<file path="config.mk">
export PLATFORM = asap7
export DESIGN_NAME = conv_wide_narrow
export DESIGN_NICKNAME = d
export VERILOG_FILES = /design/src/rtl/conv_pkg.sv /design/src/rtl/conv_hold_reg.sv /design/src/rtl/conv_wide_narrow.sv
export SDC_FILE = /design/constraint.sdc
export NUM_CORES = 1
export LEC_CHECK = 0
export BUFFER_PORTS_ARGS = -buffer_cell BUFx2_ASAP7_75t_R
export CAP_MARGIN = 20
export CORE_MARGIN = 0.75
export CORE_UTILIZATION = 55
export CORNER = TC
export DETAILED_ROUTE_END_ITERATION = 8
export HOLD_SLACK_MARGIN = 8.0
export PLACE_DENSITY = 0.89
export RECOVER_POWER = 25
export SLEW_MARGIN = 15
export SYNTH_ARGS = -nofsm -noshare
export SYNTH_HDL_FRONTEND = slang
export SYNTH_HIERARCHICAL = 1
export SYNTH_MINIMUM_KEEP_SIZE = 0
export SYNTH_SLANG_ARGS = --single-unit
</file>
<file path="constraint.sdc">
# times in ps, capacitances in fF
create_clock -name clk -period 405 [get_ports clk]
set_clock_uncertainty 15 [all_clocks]
set_input_delay 20.25 -clock clk [delete_from_list [all_inputs] [get_ports clk]]
set_output_delay 20.25 -clock clk [all_outputs]
set_load 1 [all_outputs]
</file>
<file path="src/rtl/conv_pkg.sv">
// Shared constants and elaboration helpers for the wide-to-narrow converter family.
package conv_pkg;

   localparam logic [7:0] IDLE_SYM_DEF = 8'hBC;   // K28.5

   function automatic int clog2(input int v);
      int r;
      r = 0;
      for (int i = 1; i < v; i = i * 2) r++;
      return r;
   endfunction

   function automatic bit ratio_ok(input int in_w, input int out_w);
      if (out_w <= 0) return 1'b0;
      return (in_w % out_w == 0) && (in_w / out_w >= 2);
   endfunction

endpackage

</file>
<file path="src/rtl/conv_hold_reg.sv">
// One-word pending buffer with valid flag; load and take are never asserted together.
module conv_hold_reg #(
   parameter int W = 32
) (
   input  logic         clk,
   input  logic         reset,
   input  logic         load,
   input  logic         take,
   input  logic [W-1:0] d,
   output logic [W-1:0] q,
   output logic         vld
);

   always_ff @(posedge clk or posedge reset) begin
      if (reset) begin
         q   <= '0;
         vld <= 1'b0;
      end else if (load) begin
         q   <= d;
         vld <= 1'b1;
      end else if (take) begin
         vld <= 1'b0;
      end
   end

endmodule

</file>
<file path="src/rtl/conv_wide_narrow.sv">
// Wide-to-narrow serialiser with valid/ready on both sides and a one-word pending buffer.
// Build option CONV_IDLE_FILL_EN: data_out shows IDLE_SYM instead of zero while valid_out is low.
module conv_wide_narrow
   import conv_pkg::*;
#(
   parameter int               IN_W      = 32,
   parameter int               OUT_W     = 8,
   parameter int               LSB_FIRST = 0,
   parameter logic [OUT_W-1:0] IDLE_SYM  = OUT_W'(IDLE_SYM_DEF)
) (
   input  logic              clk,
   input  logic              reset,
   input  logic [IN_W-1:0]   data_in,
   input  logic              valid_in,
   output logic              ready_in,
   output logic [OUT_W-1:0]  data_out,
   output logic              valid_out,
   input  logic              ready_out
);

   localparam int RATIO = IN_W / OUT_W;
   localparam int CNT_W = clog2(RATIO);

   if (!ratio_ok(IN_W, OUT_W)) begin : g_bad_ratio
      $error("conv_wide_narrow: IN_W must be an integer multiple of OUT_W with ratio >= 2");
   end

`ifdef CONV_IDLE_FILL_EN
   localparam logic [OUT_W-1:0] IDLE_VAL = IDLE_SYM;
`else
   // zero fill; IDLE_SYM has no effect in this build
   localparam logic [OUT_W-1:0] IDLE_VAL = IDLE_SYM & {OUT_W{1'b0}};
`endif

   logic [IN_W-1:0]  sh;
   logic             sh_vld;
   logic [CNT_W-1:0] cnt;
   logic [IN_W-1:0]  pend_q;
   logic             pend_vld;

   logic             accept;
   logic             fire;
   logic             last;
   logic             pend_load;
   logic             pend_take;
   logic [IN_W-1:0]  sh_next;
   logic [OUT_W-1:0] lane;

   assign ready_in  = !pend_vld;
   assign accept    = valid_in && ready_in;
   assign fire      = sh_vld && ready_out;
   assign last      = fire && (cnt == CNT_W'(RATIO - 1));
   // a word accepted while the shifter is mid-word parks in the pending buffer
   assign pend_load = accept && sh_vld && !last;
   assign pend_take = last && pend_vld;

   assign sh_next   = (LSB_FIRST != 0) ? (sh >> OUT_W) : (sh << OUT_W);
   assign lane      = (LSB_FIRST != 0) ? sh[OUT_W-1:0] : sh[IN_W-1 -: OUT_W];
   assign valid_out = sh_vld;
   assign data_out  = sh_vld ? lane : IDLE_VAL;

   always_ff @(posedge clk or posedge reset) begin
      if (reset) begin
         sh     <= '0;
         sh_vld <= 1'b0;
         cnt    <= '0;
      end else if (last) begin
         cnt <= '0;
         if (pend_vld) begin
            sh <= pend_q;
         end else if (accept) begin
            sh <= data_in;
         end else begin
            sh_vld <= 1'b0;
         end
      end else if (fire) begin
         sh  <= sh_next;
         cnt <= cnt + CNT_W'(1);
      end else if (accept && !sh_vld) begin
         sh     <= data_in;
         sh_vld <= 1'b1;
         cnt    <= '0;
      end
   end

   conv_hold_reg #(
      .W (IN_W)
   ) u_hold (
      .clk   (clk),
      .reset (reset),
      .load  (pend_load),
      .take  (pend_take),
      .d     (data_in),
      .q     (pend_q),
      .vld   (pend_vld)
   );

endmodule

</file>
==> impl_metrics.json, run 1 <==
{
  "grtUsagem4": 0.0292,
  "synth_cell_types": 27,
  "clock.fmax_ghz": 2.87,
  "ir_drop_mv": 1.69,
  "place_area_um2": 68.3,
  "grt_max_degree": 66,
  "finalNetCount": 686,
  "reg2reg_from": "u_hold/vld$_DFFE_PP0P_",
  "drt_iter0_drc": 153,
  "ys_ff_latch": 68,
  "r2r-end": "sh[7]$_DFFE_PP0P_",
  "worstPathRequired_ps": 436,
  "min_period_over_period": 0.859,
  "async_flop_share": 1.00,
  "place_inst": 609,
  "hold_end": "sh[14]$_DFFE_PP0P_",
  "synth_top_area_frac": 0.409,
  "path_clk_slew_ps": 23,
  "worst_pin_slew_ps": 161,
  "syn-cell-area_um2": 63.0,
  "grt-ovfl-total": 0,
  "startpoint_type": "register",
  "grt_use_m2": 0.241,
  "place.detailed.hpwl_um": 840,
  "grt_pass1_vias": 4810,
  "cp_max_fo": 27,
  "clock_path_buffers": 2,
  "regArea_um2": 25.8,
  "seq_area_frac_synth": 0.409,
  "multi_input_area_um2": 29.9,
  "r2r_cells": 6,
  "avgSynthCellArea_um2": 0.141,
  "initial_core_util": 0.560,
  "core-area_um2": 113,
  "crit_arrival_ps": 379,
  "yosys-top-cells-count": "DFFASRHQNx1, INVx1, OA21x2, NAND2x1, OA211x2",
  "cts-resized-gates": 0,
  "layout-drive-gt1-share": 0.479,
  "gr-usage-all-layers": 0.116,
  "yosys_most_used_dff": "DFFASRHQNx1",
  "numClockSinks": 68,
  "m3_usage": 0.265,
  "grt_pass1_wl_um": 2250,
  "cts_tree": "built",
  "final_cells": 733,
  "setup_viol": 0,
  "postSynthCellCount": 446,
  "p_leak_nw": 71.9,
  "synthMostInstantiatedCell": "DFFASRHQNx1",
  "antenna_left": 0,
  "pin_count": 46,
  "grt_setup_unrepaired": "false",
  "drc": 0,
  "die_x_um": 12.2,
  "root_buffer": "BUFx4",
  "worstSetupEndpointType": "register",
  "yosysWarnings": 33,
  "rows": 39,
  "min_period_ps": 348,
  "first_pass_iters": 4,
  "place_congestion": 0.570,
  "design_area_um2": 78.1,
  "final_max_slew_viol_count": 0,
  "port_buffers": 45,
  "setup_tns_ps": 0,
  "routed_via_density": 6.86,
  "max-slew-margin-rel": 0.496,
  "p_per_area_nw_per_um2": 4600,
  "wl_per_cell_um": 1.88,
  "status": "finished, final reports clean",
  "min-delay-path-class": "primary input to register",
  "min_from": "data_in[14]",
  "synth_area_leader_cell": "DFFASRHQNx1",
  "worst-r2r-setup-slack_ps": 57,
  "numCtsBuffers": 9,
  "syn_to_final_growth_pct": 23.9,
  "dieHeight_um": 12.2,
  "diodes": 0,
  "crit_type": "register to register",
  "drv_cap": 0,
  "clock_latency_ps": 63,
  "busiest_layer": "M3",
  "vias": 5028,
  "wirelength_um": 1380,
  "h-tree-depth": 3,
  "finalHoldViolCount": 0,
  "fill_cells": 487,
  "dieArea_um2": 149,
  "hold_depth": 5,
  "synthTopCellsByArea": "DFFASRHQNx1, OA21x2, OA211x2, NAND2x1, AOI22x1",
  "total_power_uw": 359
}
## worst max-delay path, stage by stage, from the launching register on
cell and delay (ps):
DFFASRHQNx1 68, INVx2 23, INVx3 33, AO21x1 89
BUFx3 53, AO31x2 26, OA21x2 22
## timing repair
action,CTS,global route
setup buffers,0,0
endpoints found under the hold margin,133,0
hold buffers,108,0
## per-layer routing
metal | routed length, um | vias to the layer above
M1 | - | 1865
M2 | 404 | 2661
M3 | 766 | 445
M4 | 174 | 55
M5 | 31 | 2
M6 | 1 | 0
M7 | 0 | -
## state kept, by name, indices dropped and copies added, names as in the netlist
signal / cells
sh: 32
u_hold/q: 32
cnt: 2
u_hold/vld: 1
valid_out: 1
## worst max path at each step
stage | from | end | slack [ps] | cells after the start
2_1_floorplan | cnt[1]$_DFFE_PP0P_ | u_hold/q[0]$_DFFE_PP0P_ | 87 | 8
3_3_place_gp | u_hold/vld$_DFFE_PP0P_ | sh[7]$_DFFE_PP0P_ | 74 | 6
3_5_place_dp | u_hold/vld$_DFFE_PP0P_ | sh[6]$_DFFE_PP0P_ | 64 | 6
4_1_cts | u_hold/vld$_DFFE_PP0P_ | sh[7]$_DFFE_PP0P_ | 62 | 6
5_1_grt | u_hold/vld$_DFFE_PP0P_ | sh[7]$_DFFE_PP0P_ | 46 | 6
6_report | u_hold/vld$_DFFE_PP0P_ | sh[7]$_DFFE_PP0P_ | 57 | 6
## layout by cell type (no fill, tap or decap)
cell / n
BUFx6f: 1
OAI21x1: 1
BUFx4: 9
INVx1: 63
OA211x2: 40
OR2x2: 2
OA21x2: 58
NAND2x2: 3
AOI21x1: 1
AO21x1: 35
AOI22x1: 24
NAND2x1: 47
AO22x1: 9
BUFx3: 9
AND2x2: 19
BUFx2: 156
INVx3: 3
TIEHIx1: 68
OR3x1: 5
AOI221x1: 8
DFFASRHQNx1: 68
AND3x1: 2
NOR2x1: 9
AO31x2: 8
BUFx10: 3
AND4x1: 1
INVx2: 2
BUFx8: 1
## where the power goes
group / internal (mW) / switching (mW)
sequential: 0.160 / 0
clock: 0.0832 / 0.0741
combinational: 0.0198 / 0.0222
## cell type report
class	instances	area share
Multi-Input combinational cell	272	0.384
Timing Repair Buffer	165	0.157
Clock inverter	2	0.00187
Clock buffer	14	0.0228
Inverter	66	0.0377
Tie cell	68	0.0381
Sequential cell	68	0.330
Tap cell	78	0.0291
## per-stage QoR
stage,setup WS [ps],hold slack [ps],utilization
after floorplan,87.2,13.7,-
after global placement,73.8,8.20,0.607
after detailed placement,63.7,8.57,0.607
after CTS,61.7,8.23,0.694
after global routing,45.9,8.94,0.693
final,57.1,8.82,0.693
## cell families (layout without fill, tap and decap cells)
kind of cell / Yosys count / after routing / synth area share
buffers and inverters: 104 / 247 / 0.114
AND/OR/NAND/NOR: 88 / 88 / 0.125
AO/OA/AOI/OAI: 184 / 184 / 0.350
other: 2 / 68 / 0.00139
flip-flops: 68 / 68 / 0.409
(Power assumes the default switching activity.)
==> run 2: changes to the inputs <==
CTS_BUF_LIST = BUFx4_ASAP7_75t_R BUFx8_ASAP7_75t_R   (was default)
==> run 2 against run 1 <==
  * Combinational power about the same
  * Critical path depth unchanged
  * Die area unchanged
  * First-iteration DRC count decreased by 25%
  * Non-clock buffer count increased by 1
==> impl_metrics.json, run 2 (synthesis gave the netlist of run 1 again) <==
{
  "vias": 5008,
  "reg2reg_from": "u_hold/vld$_DFFE_PP0P_",
  "worstSetupEndpointType": "register",
  "core-area_um2": 113,
  "fill_cells": 500,
  "final_max_slew_viol_count": 0,
  "crit_type": "register to register",
  "grt_pass1_vias": 4776,
  "finalHoldViolCount": 0,
  "min_period_ps": 347,
  "power_frac_seq": 0.481,
  "p_per_area_nw_per_um2": 4270,
  "power.internal_uw": 236,
  "wirelength_um": 1380,
  "setup_viol": 0,
  "place_congestion": 0.570,
  "cts_tree": "built",
  "numClockSinks": 68,
  "dr_wl_m3_um": 760,
  "initial_core_util": 0.560,
  "drv_cap": 0,
  "worstPathRequired_ps": 436,
  "drt-m2-wl_um": 426,
  "root_buffer": "BUFx4",
  "diodes": 0,
  "wl_per_cell_um": 1.88,
  "layout-drive-gt1-share": 0.480,
  "grt_pass1_wl_um": 2240,
  "p_leak_nw": 71.3,
  "swShare": 0.289,
  "dieArea_um2": 149,
  "syn_to_final_growth_pct": 23.4,
  "min-delay-path-class": "primary input to register",
  "place_inst": 609,
  "h-tree-depth": 3,
  "antenna_left": 0,
  "port_buffers": 45,
  "numCtsBuffers": 9,
  "finalNetCount": 687,
  "grt-ovfl-total": 0,
  "fin_ws_ps": 57.9,
  "clkPwrFrac": 0.391,
  "pin_count": 46,
  "rows": 39,
  "first_pass_iters": 4,
  "place.detailed.hpwl_um": 840,
  "crit_arrival_ps": 378,
  "crit_path_end": "sh[7]$_DFFE_PP0P_",
  "worst-r2r-setup-slack_ps": 58,
  "gr-usage-all-layers": 0.116,
  "dieHeight_um": 12.2,
  "ir_drop_mv": 1.49,
  "total_power_uw": 332,
  "wl_m4_um": 150,
  "max-slew-margin-rel": 0.480,
  "setup_tns_ps": 0,
  "final_cells": 734,
  "final_common_cell": "BUFx2",
  "place_ws_ps": 63.7,
  "startpoint_type": "register",
  "min_period_over_period": 0.857,
  "r2r_cells": 6,
  "die_x_um": 12.2,
  "clock_path_buffers": 2,
  "clock.fmax_ghz": 2.88,
  "status": "finished, final reports clean",
  "postCtsSetupBuffers": 0,
  "combPwrFrac": 0.127,
  "drt_iter0_drc": 115,
  "path_clk_slew_ps": 23,
  "cp_max_fo": 27,
  "design_area_um2": 77.7,
  "largest_registers": "sh: 32 flops, u_hold/q: 32 flops, cnt: 2 flops",
  "whs_ps": 11.2,
  "grt_setup_unrepaired": "false",
  "startpoint": "u_hold/vld$_DFFE_PP0P_",
  "worst_pin_slew_ps": 166,
  "place_area_um2": 68.3,
  "switchingPower_uw": 95.8,
  "routed_via_density": 6.82,
  "clock_latency_ps": 64,
  "layout_common_cells": "BUFx2, DFFASRHQNx1, TIEHIx1",
  "drc": 0,
  "grt_max_degree": 66,
  "r2r-end": "sh[7]$_DFFE_PP0P_",
  "fin_util": 0.690
}
run 2: repair_timing:
action                                  in CTS  in global routing
resized for setup                            0                  0
hold endpoints to repair                   133                  0
hold buffers                               109                  0
endpoints found under the setup margin       0                  0
run 2: worst min path at each step:
stage	start	end	slack [ps]	cells after the start
2_1_floorplan	valid_in	valid_out$_DFFE_PP0P_	14	1
3_3_place_gp	reset	u_hold/q[28]$_DFFE_PP0P_	8	2
3_5_place_dp	reset	u_hold/q[28]$_DFFE_PP0P_	9	2
4_1_cts	data_in[19]	sh[19]$_DFFE_PP0P_	9	5
5_1_grt	data_in[27]	sh[27]$_DFFE_PP0P_	10	5
6_report	data_in[24]	sh[24]$_DFFE_PP0P_	11	5
run 2: area by class of cell:
cell class,instances,area (um^2),area share
Tie cell,68,2.97,0.0383
Tap cell,78,2.27,0.0293
Inverter,66,2.95,0.0379
Timing Repair Buffer,166,12.3,0.158
Multi-Input combinational cell,272,29.9,0.385
Clock buffer,11,1.20,0.0154
Clock inverter,5,0.321,0.00413
Sequential cell,68,25.8,0.332
run 2: metal layers:
| metal | vias to the layer above | part of all wire | GRT usage |
|---|---|---|---|
| M1 | 1867 | - | - |
| M2 | 2697 | 0.31 | 0.239 |
| M3 | 387 | 0.55 | 0.266 |
| M4 | 55 | 0.11 | 0.0251 |
| M5 | 2 | 0.028 | 0.0316 |
| M6 | 0 | 0 | 0 |
| M7 | - | 0 | 0 |
run 2: power by group through the flow:
stage | clock network (mW) | logic [mW] | registers [mW]
after floorplan | 0 | 0.0182 | 0.165
after global placement | 0 | 0.0285 | 0.165
after global routing | 0.135 | 0.0443 | 0.160
after CTS | 0.129 | 0.0410 | 0.160
final | 0.130 | 0.0422 | 0.160
after detailed placement | 0 | 0.0288 | 0.165
run 2: worst max-delay path, cell delays in order (launching register included):
cell	delay, ps
DFFASRHQNx1	68
INVx2	23
INVx3	32
AO21x1	89
BUFx3	53
AO31x2	26
OA21x2	21
==> run 3: changes to the inputs <==
ABC_AREA = 1   (was default)
PLACE_DENSITY = 0.88   (was 0.89)
==> run 3 against run 2 <==
  * Final area rose by 12%
  * Sequential power rose by 2%
  * Setup slack got worse by 15 ps
  * Sequential share of layout area fell by 3.6 points
  * Utilization up 0.78 points
  * Register-to-register slack worse by 15 ps
  * Worst hold slack lost 1.1 ps
  * Critical endpoint is now u_hold/q[5]$_DFFE_PP0P_
==> impl_metrics.json, run 3 <==
{
  "ys_ff_latch": 68,
  "place_ws_ps": 64.6,
  "finalHoldViolCount": 0,
  "async_flop_share": 1.00,
  "grt_pass1_wl_um": 2220,
  "crit_arrival_ps": 394,
  "diodes": 0,
  "place.detailed.hpwl_um": 831,
  "setup_viol": 0,
  "core-area_um2": 125,
  "yosysWarnings": 33,
  "h-tree-depth": 3,
  "synth_top_area_frac": 0.364,
  "p_leak_nw": 73.3,
  "timing.critical_path.mode_cell": "BUFx2",
  "numCtsBuffers": 9,
  "drc": 0,
  "largest_registers": "sh: 32 flops, u_hold/q: 32 flops, cnt: 2 flops",
  "pin_count": 46,
  "drv_cap": 0,
  "yosys_most_used_dff": "DFFASRHQNx1",
  "die_x_um": 12.8,
  "synthTopCellsByArea": "DFFASRHQNx1, NOR2x1, OAI21x1, INVx1, NAND2x1",
  "syn-cell-area_um2": 70.7,
  "seq_area_frac_synth": 0.364,
  "worstSetupEndpointType": "register",
  "synth_area_leader_cell": "DFFASRHQNx1",
  "yosys-top-cells-count": "NOR2x1, INVx1, OAI21x1, DFFASRHQNx1, NAND2x1",
  "synth_comb_area_leader": "simple AND/OR/NAND/NOR gates",
  "min_period_ps": 362,
  "final_common_cell": "BUFx2",
  "avgSynthCellArea_um2": 0.124,
  "min-delay-path-class": "primary input to register",
  "clock_latency_ps": 62,
  "ir_drop_mv": 2.19,
  "status": "finished, final reports clean",
  "path_clk_slew_ps": 22,
  "synthSimpleGateAreaFrac": 0.293,
  "cpPeakStageDelay_ps": 78,
  "numClockSinks": 68,
  "dieHeight_um": 12.8,
  "finalNetCount": 829,
  "port_buffers": 45,
  "p_per_area_nw_per_um2": 4160,
  "postSynthCellCount": 572,
  "crit_type": "register to register",
  "drt_iter0_drc": 59,
  "antenna_left": 0,
  "cp_max_fo": 23,
  "wl_per_cell_um": 1.46,
  "cts_tree": "built",
  "grt_pass1_vias": 5106,
  "clock.fmax_ghz": 2.76,
  "grt_setup_unrepaired": "false",
  "critPathSlowestCell": "AND4x1",
  "min_period_over_period": 0.894,
  "synthMostInstantiatedCell": "NOR2x1",
  "syn_to_final_growth_pct": 23.3,
  "synthAdderAreaFrac": 0,
  "path_cells": "NOR2x2, NAND2x2, AND4x1, BUFx10, NAND2x1, BUFx2, OAI21x1, BUFx2",
  "gr-usage-all-layers": 0.104,
  "place_congestion": 0.564,
  "worst_pin_slew_ps": 158,
  "dieArea_um2": 165,
  "synth_cell_types": 21,
  "max-slew-margin-rel": 0.506,
  "startpoint_type": "register",
  "whs_ps": 10.2,
  "first_pass_iters": 4,
  "clock_path_buffers": 2,
  "fin_ws_ps": 42.7,
  "startpoint": "cnt[0]$_DFFE_PP0P_",
  "grt-ovfl-total": 0,
  "vias": 5191,
  "final_max_slew_viol_count": 0,
  "worstPathRequired_ps": 436,
  "initial_core_util": 0.566,
  "layout-drive-gt1-share": 0.328,
  "grt_max_degree": 47,
  "routed_via_density": 5.90,
  "min_from": "data_in[19]",
  "root_buffer": "BUFx4",
  "synth_compound_area_frac": 0.220,
  "postCtsSetupBuffers": 0,
  "wirelength_um": 1290,
  "layout_common_cells": "BUFx2, NOR2x1, INVx1",
  "setup_tns_ps": 0,
  "synth_xor_area_frac": 0,
  "reg2reg_from": "cnt[0]$_DFFE_PP0P_",
  "rows": 41
}
==> run 3: what timing repair did <==
item                      CTS  global route
hold endpoints to repair  134             1
hold buffers              116             1
gates resized for setup     0             0
==> run 3: cell families after synthesis <==
kind of cell,after synthesis
compound gates,143
buf+inv,139
flops,68
other cells,2
simple gates,220
==> run 3: final cells by class <==
cell class | count | area, um^2
Timing Repair Buffer | 178 | 13.5
Clock buffer | 12 | 1.37
Inverter | 105 | 4.69
Tap cell | 82 | 2.39
Sequential cell | 68 | 25.8
Multi-Input combinational cell | 363 | 36.3
Clock inverter | 4 | 0.277
Fill cell | 592 | 37.7
Tie cell | 68 | 2.97
==> run 3: path summary, 6_finish.rpt <==
| path | end | slack [ps] | cells past startpoint |
|---|---|---|---|
| min in group asynchronous | sh[27]$_DFFE_PP0P_ | 26 | 5 |
| hold / removal | u_hold/q[19]$_DFFE_PP0P_ | 10 | 6 |
| setup reg to reg | u_hold/q[5]$_DFFE_PP0P_ | 43 | 8 |
| setup / recovery | u_hold/q[5]$_DFFE_PP0P_ | 43 | 8 |
| hold reg to reg | u_hold/q[22]$_DFFE_PP0P_ | 42 | 1 |
| max in group asynchronous | sh[12]$_DFFE_PP0P_ | 311 | 5 |
==> run 3: power breakdown <==
part           total (mW)  internal, mW  switching, mW
clock               0.136        0.0640         0.0719
combinational      0.0622        0.0266         0.0356
sequential          0.164         0.160        0.00457
total               0.363         0.250          0.112
==> run 3: worst max-delay path: cells and delay by family (launching register included) <==
family,cells,cell delay [ps]
DFF,1,78
buffers and inverters,3,96
AOI/OAI and AO/OA,1,7
and+or+nand+nor,4,140
==> run 3: layer usage <==
layer  global-route usage  wire length [um]
M5                 0.0274                24
M3                  0.238               729
M4                 0.0187               121
M2                  0.218               413
M6                      0                 0
M7                      0                 0
==> run 3: through the flow <==
step	util	std cells	area [um^2]	total power [mW]
after global placement	0.617	747	77.1	0.218
after CTS	0.698	879	87.2	0.362
after detailed placement	0.617	747	77.1	0.219
after global routing	0.698	880	87.2	0.374
final	0.698	880	87.2	0.363
after floorplan	-	638	73.6	0.207
